[src/rtl/uart_receiver_pkg.sv]
// rtl/uart_receiver_pkg.sv - UART receiver control-word bit indices, FSM state encoding, vote helper
package uart_receiver_pkg;

  localparam int CTRL_8BIT  = 3;
  localparam int CTRL_PAR   = 2;
  localparam int CTRL_2STOP = 1;
  localparam int CTRL_ODD   = 0;

  typedef enum logic [2:0] {
    ST_IDLE   = 3'd0,
    ST_START  = 3'd1,
    ST_DATA   = 3'd2,
    ST_PARITY = 3'd3,
    ST_STOP1  = 3'd4,
    ST_STOP2  = 3'd5,
    ST_BREAK  = 3'd6
  } rx_state_t;

  function automatic logic maj3(input logic a, input logic b, input logic c);
    return (a & b) | (a & c) | (b & c);
  endfunction

endpackage

[src/rtl/uart_receiver_sync.sv]
// rtl/uart_receiver_sync.sv - Rx line synchroniser with fall strobe; UART_RX_MAJORITY_EN adds a 3-sample vote
module uart_receiver_sync #(
  parameter int SYNC_STAGES = 2
) (
  input  logic i_clk,
  input  logic i_rst_n,
  input  logic i_line,
  output logic o_bit,
  output logic o_fall
);

`ifdef UART_RX_MAJORITY_EN
  localparam int DEPTH = SYNC_STAGES + 2;
`else
  localparam int DEPTH = SYNC_STAGES + 1;
`endif

  // Index SYNC_STAGES is the nominal sample; one stage on each side gives the vote window.
  logic [DEPTH-1:0] r_sync;

  always_ff @(posedge i_clk or negedge i_rst_n) begin
    if (!i_rst_n) r_sync <= '1;
    else          r_sync <= {r_sync[DEPTH-2:0], i_line};
  end

  assign o_fall = r_sync[SYNC_STAGES] & ~r_sync[SYNC_STAGES-1];

`ifdef UART_RX_MAJORITY_EN
  assign o_bit = uart_receiver_pkg::maj3(r_sync[SYNC_STAGES-1], r_sync[SYNC_STAGES],
                                         r_sync[SYNC_STAGES+1]);
`else
  assign o_bit = r_sync[SYNC_STAGES];
`endif

endmodule

[src/rtl/uart_receiver.sv]
// rtl/uart_receiver.sv - UART receiver: frame FSM, bit timing, shift register, output/status registers
// Optional build macro UART_RX_MAJORITY_EN selects majority-voted bit sampling.
module uart_receiver
  import uart_receiver_pkg::*;
#(
  parameter int OVERSAMPLE  = 16,
  parameter int SYNC_STAGES = 2
) (
  input  logic       baud_clk,
  input  logic       rst_n,
  input  logic       Rx_line,
  input  logic [3:0] control,
  input  logic       Rx_ack,
  output logic [7:0] Rx_data,
  output logic       Rx_fg,
  output logic       parity_err,
  output logic       frame_err,
  output logic       overrun
);

  localparam int            CW      = $clog2(OVERSAMPLE);
  localparam logic [CW-1:0] HALF_M1 = CW'(OVERSAMPLE / 2 - 1);
  localparam logic [CW-1:0] FULL_M1 = CW'(OVERSAMPLE - 1);

  logic [1:0]    r_rst_sync;
  logic          w_rst_n;
  logic          w_bit;
  logic          w_fall;
  rx_state_t     r_state;
  rx_state_t     w_state_nxt;
  logic [CW-1:0] r_cnt;
  logic [2:0]    r_bit_cnt;
  logic [7:0]    r_shift;
  logic [3:0]    r_ctrl;
  logic          r_perr;
  logic          r_ferr;
  logic [7:0]    r_rx_data;
  logic          r_fg;
  logic          r_perr_out;
  logic          r_ferr_out;
  logic          r_ovr;
  logic          w_half;
  logic          w_full;
  logic          w_last_data;
  logic          w_final_stop;
  logic [7:0]    w_data_out;
  logic          w_par_exp;

  // Reset asserts immediately but releases on a clock edge.
  always_ff @(posedge baud_clk or negedge rst_n) begin
    if (!rst_n) r_rst_sync <= 2'b00;
    else        r_rst_sync <= {r_rst_sync[0], 1'b1};
  end
  assign w_rst_n = r_rst_sync[1];

  uart_receiver_sync #(.SYNC_STAGES(SYNC_STAGES)) u_sync (
    .i_clk   (baud_clk),
    .i_rst_n (w_rst_n),
    .i_line  (Rx_line),
    .o_bit   (w_bit),
    .o_fall  (w_fall)
  );

  assign w_half      = (r_cnt == HALF_M1);
  assign w_full      = (r_cnt == FULL_M1);
  assign w_last_data = (r_bit_cnt == (r_ctrl[CTRL_8BIT] ? 3'd7 : 3'd6));
  assign w_data_out  = r_ctrl[CTRL_8BIT] ? r_shift : {1'b0, r_shift[7:1]};
  assign w_par_exp   = r_ctrl[CTRL_ODD] ? ~^w_data_out : ^w_data_out;

  always_ff @(posedge baud_clk or negedge w_rst_n) begin
    if (!w_rst_n) r_state <= ST_IDLE;
    else          r_state <= w_state_nxt;
  end

  always_comb begin
    w_state_nxt  = r_state;
    w_final_stop = 1'b0;
    case (r_state)
      ST_IDLE:   if (w_fall) w_state_nxt = ST_START;
      ST_START:  if (w_half) w_state_nxt = w_bit ? ST_IDLE : ST_DATA;
      ST_DATA:   if (w_full && w_last_data)
                   w_state_nxt = r_ctrl[CTRL_PAR] ? ST_PARITY : ST_STOP1;
      ST_PARITY: if (w_full) w_state_nxt = ST_STOP1;
      ST_STOP1: begin
        if (w_full) begin
          if (r_ctrl[CTRL_2STOP]) begin
            w_state_nxt = ST_STOP2;
          end else begin
            w_final_stop = 1'b1;
            w_state_nxt  = w_bit ? ST_IDLE : ST_BREAK;
          end
        end
      end
      ST_STOP2: begin
        if (w_full) begin
          w_final_stop = 1'b1;
          w_state_nxt  = w_bit ? ST_IDLE : ST_BREAK;
        end
      end
      ST_BREAK:  if (w_bit) w_state_nxt = ST_IDLE;
      default:   w_state_nxt = ST_IDLE;
    endcase
  end

  always_ff @(posedge baud_clk or negedge w_rst_n) begin
    if (!w_rst_n) begin
      r_cnt     <= '0;
      r_bit_cnt <= 3'd0;
      r_shift   <= 8'h00;
      r_ctrl    <= 4'h0;
      r_perr    <= 1'b0;
      r_ferr    <= 1'b0;
    end else begin
      if (r_state == ST_IDLE || r_state == ST_BREAK || (r_state == ST_START && w_half) || w_full)
        r_cnt <= '0;
      else
        r_cnt <= r_cnt + CW'(1);

      if (r_state == ST_IDLE) r_ctrl <= control;

      if (r_state == ST_START) begin
        r_bit_cnt <= 3'd0;
        r_perr    <= 1'b0;
        r_ferr    <= 1'b0;
      end

      if (r_state == ST_DATA && w_full) begin
        r_shift   <= {w_bit, r_shift[7:1]};
        r_bit_cnt <= r_bit_cnt + 3'd1;
      end

      if (r_state == ST_PARITY && w_full) r_perr <= (w_bit != w_par_exp);

      if ((r_state == ST_STOP1 || r_state == ST_STOP2) && w_full && !w_bit) r_ferr <= 1'b1;
    end
  end

  // A frame completing in the same cycle as an acknowledge replaces the held one.
  always_ff @(posedge baud_clk or negedge w_rst_n) begin
    if (!w_rst_n) begin
      r_rx_data  <= 8'h00;
      r_fg       <= 1'b0;
      r_perr_out <= 1'b0;
      r_ferr_out <= 1'b0;
      r_ovr      <= 1'b0;
    end else if (w_final_stop && (!r_fg || Rx_ack)) begin
      r_rx_data  <= w_data_out;
      r_perr_out <= r_perr;
      r_ferr_out <= r_ferr | ~w_bit;
      r_fg       <= 1'b1;
      if (r_fg) r_ovr <= 1'b0;
    end else if (w_final_stop) begin
      r_ovr <= 1'b1;
    end else if (Rx_ack && r_fg) begin
      r_fg       <= 1'b0;
      r_perr_out <= 1'b0;
      r_ferr_out <= 1'b0;
      r_ovr      <= 1'b0;
    end
  end

  assign Rx_data    = r_rx_data;
  assign Rx_fg      = r_fg;
  assign parity_err = r_perr_out;
  assign frame_err  = r_ferr_out;
  assign overrun    = r_ovr;

endmodule

[config.mk]
export PLATFORM = asap7
export DESIGN_NAME = uart_receiver
export DESIGN_NICKNAME = d
export VERILOG_FILES = /design/src/rtl/uart_receiver_pkg.sv /design/src/rtl/uart_receiver_sync.sv /design/src/rtl/uart_receiver.sv
export SDC_FILE = /design/constraint.sdc
export NUM_CORES = 1
export LEC_CHECK = 0
export ABC_AREA = 1
export BUFFER_PORTS_ARGS = -buffer_cell BUFx2_ASAP7_75t_R
export CAP_MARGIN = 10
export CORE_UTILIZATION = 50
export CORNER = WC
export DETAILED_ROUTE_END_ITERATION = 12
export PLACE_DENSITY = 0.7
export SLEW_MARGIN = 25
export SYNTH_ARGS = -nofsm -noshare
export SYNTH_HDL_FRONTEND = slang
export SYNTH_SLANG_ARGS = --single-unit
[constraint.sdc]
# times in ps, capacitances in fF
create_clock -name baud_clk -period 1180 [get_ports baud_clk]
set_clock_uncertainty 10 [all_clocks]
set_input_delay 59 -clock baud_clk [delete_from_list [all_inputs] [get_ports baud_clk]]
set_output_delay 59 -clock baud_clk [all_outputs]
set_load 2 [all_outputs]
==> results of run 1 <==
stage by stage:
stage	utilization	power, uW
after global routing	0.6137	106.5
after floorplan	-	80.53
after CTS	0.6090	102.4
after global placement	0.5857	84.37
after detailed placement	0.5857	84.83
final	0.6137	102.2
tightest hold or removal path, cell delays in order:
cell and delay, ps:
BUFx2 19, BUFx2 23, BUFx2 22, BUFx2 26
power by group:
group          switching (uW)  internal [uW]  leakage [uW]
registers                5.64           27.6        0.0825
logic                    27.8           23.3         0.266
clock network            10.6           6.80        0.0111
per-layer routing:
metal | wire length, um | track usage
M7 | 0 | 0
M6 | 0 | 0
M5 | 7 | 0.01457
M4 | 34 | 0.02465
M3 | 222 | 0.1194
M2 | 199 | 0.1432
registers in the layout, indices dropped and copies added (netlist names), 2 cells and up:
signal	cells
r_rst_sync	2
r_state	3
r_shift	8
r_cnt	4
r_bit_cnt	3
r_ctrl	4
u_sync.r_sync	3
Rx_data	8
final cells by class:
class / count / area [um2] / share of cell area
inverters: 48 / 2.172 / 0.05696
well taps: 58 / 1.691 / 0.04434
flip-flops and latches: 41 / 15.54 / 0.4075
clock inverters: 2 / 0.1458 / 0.003823
clock buffers: 6 / 0.5686 / 0.01491
tie cells: 42 / 1.837 / 0.04817
multi-input cells: 136 / 13.71 / 0.3593
repair buffers: 32 / 2.479 / 0.06498
logic make-up after synthesis:
family | share of synthesized area
XOR/XNOR | 0.04007
flip-flops | 0.4854
AND/OR/NAND/NOR | 0.2127
AO/OA/AOI/OAI | 0.1753
buffers and inverters | 0.08515
other | 0.001366
cells in the mapped netlist (all sizes together), types with 5 or more instances:
| cell | count |
|---|---|
| AND2 | 6 |
| AND3 | 9 |
| AO21 | 27 |
| BUF | 5 |
| DFFASRHQN | 41 |
| INV | 48 |
| NAND2 | 21 |
| NOR2 | 29 |
| OA21 | 6 |
| OAI21 | 11 |
| XOR2 | 6 |
worst max-delay path by stage:
stage,from,end
finish,r_ctrl[3]$_DFFE_PN0P_,r_perr$_DFFE_PN0P_
CTS,r_ctrl[3]$_DFFE_PN0P_,r_perr$_DFFE_PN0P_
global route,r_ctrl[3]$_DFFE_PN0P_,r_perr$_DFFE_PN0P_
detailed placement,r_ctrl[3]$_DFFE_PN0P_,r_perr$_DFFE_PN0P_
global placement,r_ctrl[3]$_DFFE_PN0P_,r_perr$_DFFE_PN0P_
floorplan,r_cnt[0]$_DFF_PN0_,frame_err$_DFFE_PN0P_
==> impl_metrics.json, run 1 <==
{
  "status": "completed",
  "clock_sinks": 41,
  "cts_buffers": 5,
  "worstPathCellList": "INVx1 -> NAND2x1 -> NAND2x1 -> XNOR2x2 -> NAND2x1 -> NAND3x1 -> NAND2x1 -> AOI21x1 -> AOI21x1",
  "worst_slew_pin_slew_ps": 196.7,
  "place_inst": 345,
  "fmaxAchievable_mhz": 1863,
  "numPortBuffers": 19,
  "post_drt_wl_per_cell_um": 1.271,
  "r2r_slack_ps": 643,
  "final_cells": 365,
  "die_area_um2": 100.0,
  "r2r_cells": 9,
  "p_leak_uw": 0.3600,
  "slew_headroom": 0.3852,
  "clk_pin_slew_ps": 60,
  "post-route-min-period_ps": 536.7,
  "start_util": 0.5151,
  "async_flop_share": 1.000,
  "io-pin-count": 20,
  "grt-ovfl-total": 0,
  "dieHeight_um": 10.00,
  "drtAntennaViolNets": 0,
  "critical_path_class": "reg2reg",
  "grt_max_degree": 34,
  "arrival_ps": 580,
  "cpLargestDelayFamily": "flip-flops",
  "dp_slack_ps": 653.6,
  "maxCapViolCount": 0,
  "fin_ws_ps": 643.3,
  "synth_top_area_share": 0.4854,
  "path_buf_inv": 1,
  "ctsHoldBuffers": 10,
  "core_area_um2": 62.15,
  "nFillCells": 342,
  "power_density_mw_per_mm2": 2679,
  "path_depth": 9,
  "cts_tree": "done",
  "area_growth_pct": 19.12,
  "placed_area_um2": 36.41,
  "cp_slowest_cell": "DFFASRHQNx1",
  "hold_viol": 0,
  "layout-drive-gt1-share": 0.2345,
  "start_kind": "register",
  "drc": 0,
  "worst_setup_path_end_kind": "register",
  "grt_pass1_vias": 1926,
  "vias": 2052,
  "synth_cell_type_count": 29,
  "rows": 29,
  "rsz0062_at_grt": "no",
  "nets": 314,
  "r2r_start": "r_ctrl[3]$_DFFE_PN0P_",
  "drtIter0Drc": 31,
  "synth_area_leader_cell": "DFFASRHQNx1",
  "worst_path_most_repeated_cell": "NAND2x1",
  "via_per_inst": 5.622,
  "post_cts.repair.setup_buffers": 0,
  "final_max_slew_viol_count": 0,
  "dr.pass1.iters": 2,
  "fin_crit_sh": 0.4548,
  "grt.total_usage": 0.06178,
  "worstPathMaxFanout": 14,
  "critical_path_required_ps": 1224,
  "mostFrequentLayoutCells": "INVx1 (45), TIEHIx1 (42), DFFASRHQNx1 (41)",
  "peakVddDrop_mv": 0.5867,
  "synthCells": 231,
  "syn_avg_cell_area_um2": 0.1386,
  "diodes": 0,
  "syn_area_um2": 32.02,
  "h-tree-depth": 2,
  "yosysWarnings": 1,
  "cts_root_buf": "BUFx2",
  "final_common_cell": "INVx1",
  "r2r-end": "r_perr$_DFFE_PN0P_",
  "setup_tns_ps": 0,
  "setup_viol": 0,
  "ys.flop_type": "DFFASRHQNx1",
  "whs_ps": 11.22,
  "final_area_um2": 38.14,
  "routed_wl_um": 464,
  "synth_seq_area_share": 0.4854,
  "ys_seq_elements": 41,
  "synthTopCellsByArea": "DFFASRHQNx1 (49%), NOR2x1 (7.7%), AO21x1 (7.4%)",
  "worstSkewPairLatency_ps": 81,
  "place_hpwl_um": 359.3,
  "grt_pass1_wl_um": 811,
  "clk_path_buf_depth": 2,
  "die_w_um": 10.00,
  "place.gp.congestion": 0.5345,
  "post_cts_resized": 0,
  "max_stage_delay_ps": 178,
  "hp-class": "in2async"
}
Power figures use the tool's default switching activity.
==> run 2, diff against run 1 <==
Clock period 1180 ps to 555 ps, I/O delays scaled along.
==> impl_metrics.json, run 2 (synthesized netlist as in run 1, its figures left out) <==
{
  "fmaxAchievable_mhz": 2213,
  "start_util": 0.5151,
  "core_area_um2": 62.15,
  "diodes": 0,
  "peakVddDrop_mv": 1.445,
  "status": "completed",
  "post-route-min-period_ps": 451.8,
  "slew_headroom": 0.4876,
  "critical_path_class": "reg2reg",
  "swShare": 0.4295,
  "clk_path_buf_depth": 2,
  "placed_area_um2": 36.55,
  "io-pin-count": 20,
  "die_area_um2": 100.0,
  "r2r_start": "r_state[0]$_DFFE_PN0P_",
  "critical_path_required_ps": 596,
  "layout-drive-gt1-share": 0.2492,
  "setup_tns_ps": 0,
  "worstPathMaxFanout": 16,
  "final_area_um2": 38.40,
  "fin_crit_sh": 0.8141,
  "grt_pass1_wl_um": 835,
  "place.gp.congestion": 0.5353,
  "place_hpwl_um": 365.6,
  "setup_viol": 0,
  "p_leak_uw": 0.3613,
  "area_growth_pct": 19.94,
  "drtAntennaViolNets": 0,
  "routed_wl_um": 482,
  "r2r_cells": 7,
  "via_per_inst": 5.709,
  "nets": 321,
  "cts_buffers": 5,
  "h-tree-depth": 2,
  "dr.pass1.iters": 2,
  "vias": 2118,
  "rows": 29,
  "start_kind": "register",
  "r2r_slack_ps": 103,
  "hp-class": "in2async",
  "r2r-end": "frame_err$_DFFE_PN0P_",
  "rsz0062_at_grt": "no",
  "arrival_ps": 493,
  "worstSkewPairLatency_ps": 80,
  "dieHeight_um": 10.00,
  "grt-ovfl-total": 0,
  "maxCapViolCount": 0,
  "max_stage_delay_ps": 130,
  "combPwrFrac": 0.530,
  "worst_slew_pin_slew_ps": 164.0,
  "die_w_um": 10.00,
  "cp_slowest_cell": "DFFASRHQNx1",
  "clkPwrFrac": 0.156,
  "post_drt_wl_per_cell_um": 1.299,
  "final_max_slew_viol_count": 0,
  "power_density_mw_per_mm2": 5585,
  "clk_pin_slew_ps": 51,
  "p_seq_frac": 0.314,
  "drtIter0Drc": 23,
  "numPortBuffers": 19,
  "cts_tree": "done",
  "switchingPower_uw": 92.12,
  "mostFrequentLayoutCells": "INVx1 (45), BUFx2 (45), TIEHIx1 (42)",
  "grt_max_degree": 25,
  "p_int_uw": 122.0,
  "grt_pass1_vias": 1974,
  "clock_sinks": 41,
  "worstPathCellList": "INVx1 -> NOR2x1 -> OR3x2 -> INVx4 -> NAND2x2 -> AO21x1 -> OAI21x1",
  "grt.total_usage": 0.06475,
  "cts_root_buf": "BUFx2",
  "drc": 0,
  "hold_viol": 0,
  "worst_setup_path_end_kind": "register"
}
==> run 2: changes by cell type in the layout (fill, tap and decap cells not counted) <==
cell,previous run,this run
BUFx2,35,45
BUFx6f,2,0
BUFx8,0,1
BUFx10,1,0
INVx3,2,0
==> run 2: how the worst max path moves through the flow <==
stage	start	to	slack, ps	depth (start not counted)
global placement	r_state[0]$_DFFE_PN0P_	frame_err$_DFFE_PN0P_	108	7
detailed placement	r_state[0]$_DFFE_PN0P_	frame_err$_DFFE_PN0P_	108	7
finish	r_state[0]$_DFFE_PN0P_	frame_err$_DFFE_PN0P_	103	7
floorplan	r_cnt[0]$_DFF_PN0_	frame_err$_DFFE_PN0P_	114	9
global route	r_state[0]$_DFFE_PN0P_	frame_err$_DFFE_PN0P_	83	7
CTS	r_state[0]$_DFFE_PN0P_	frame_err$_DFFE_PN0P_	102	7
==> run 2: repair_timing <==
item,in CTS,in global routing
hold buffers,17,0
resized for setup,0,0
hold endpoints to repair,9,0
setup buffers,0,0
==> run 2: metrics by stage <==
stage          hold WS (ps)  worst slack, ps  std cells  utilization  total power (uW)
2_1_floorplan        -10.50            114.3        272            -             170.9
3_3_place_gp          10.20            107.6        347       0.5881             180.4
3_5_place_dp          10.27            107.7        347       0.5881             180.8
4_1_cts               4.122            102.0        371       0.6179             215.4
5_1_grt               3.455            82.91        371       0.6179             224.1
6_report              9.124            103.2        371       0.6179             214.5
==> run 2: final cells by class <==
class                           instances  area, um2
Fill cell                             350      23.75
Sequential cell                        41      15.54
Multi-Input combinational cell        136      13.71
Timing Repair Buffer                   39      2.843
Inverter                               48      2.172
Tie cell                               42      1.837
Tap cell                               58      1.691
Clock buffer                            7     0.6124
==> run 2: layer usage <==
metal,wire length (um),vias up,global-route usage
M1,-,837,-
M5,8,0,0.01885
M4,46,15,0.02465
M2,194,1181,0.1474
M3,232,85,0.1257
M7,0,-,0
M6,0,0,0
==> run 2: power groups by stage <==
stage	sequential (uW)	clock (uW)	combinational (uW)
finish	67.4	33.5	114
floorplan	68.6	0	102
global placement	68.7	0	112
CTS	67.4	34.3	114
global route	68.1	36.1	120
detailed placement	68.9	0	112
==> run 2: critical path: cells and delay by family, from the launching register on <==
kind,cells,cell delay [ps]
AND/OR/NAND/NOR,3,148
buffers and inverters,2,73
AO/OA/AOI/OAI,2,62
flip-flops,1,130
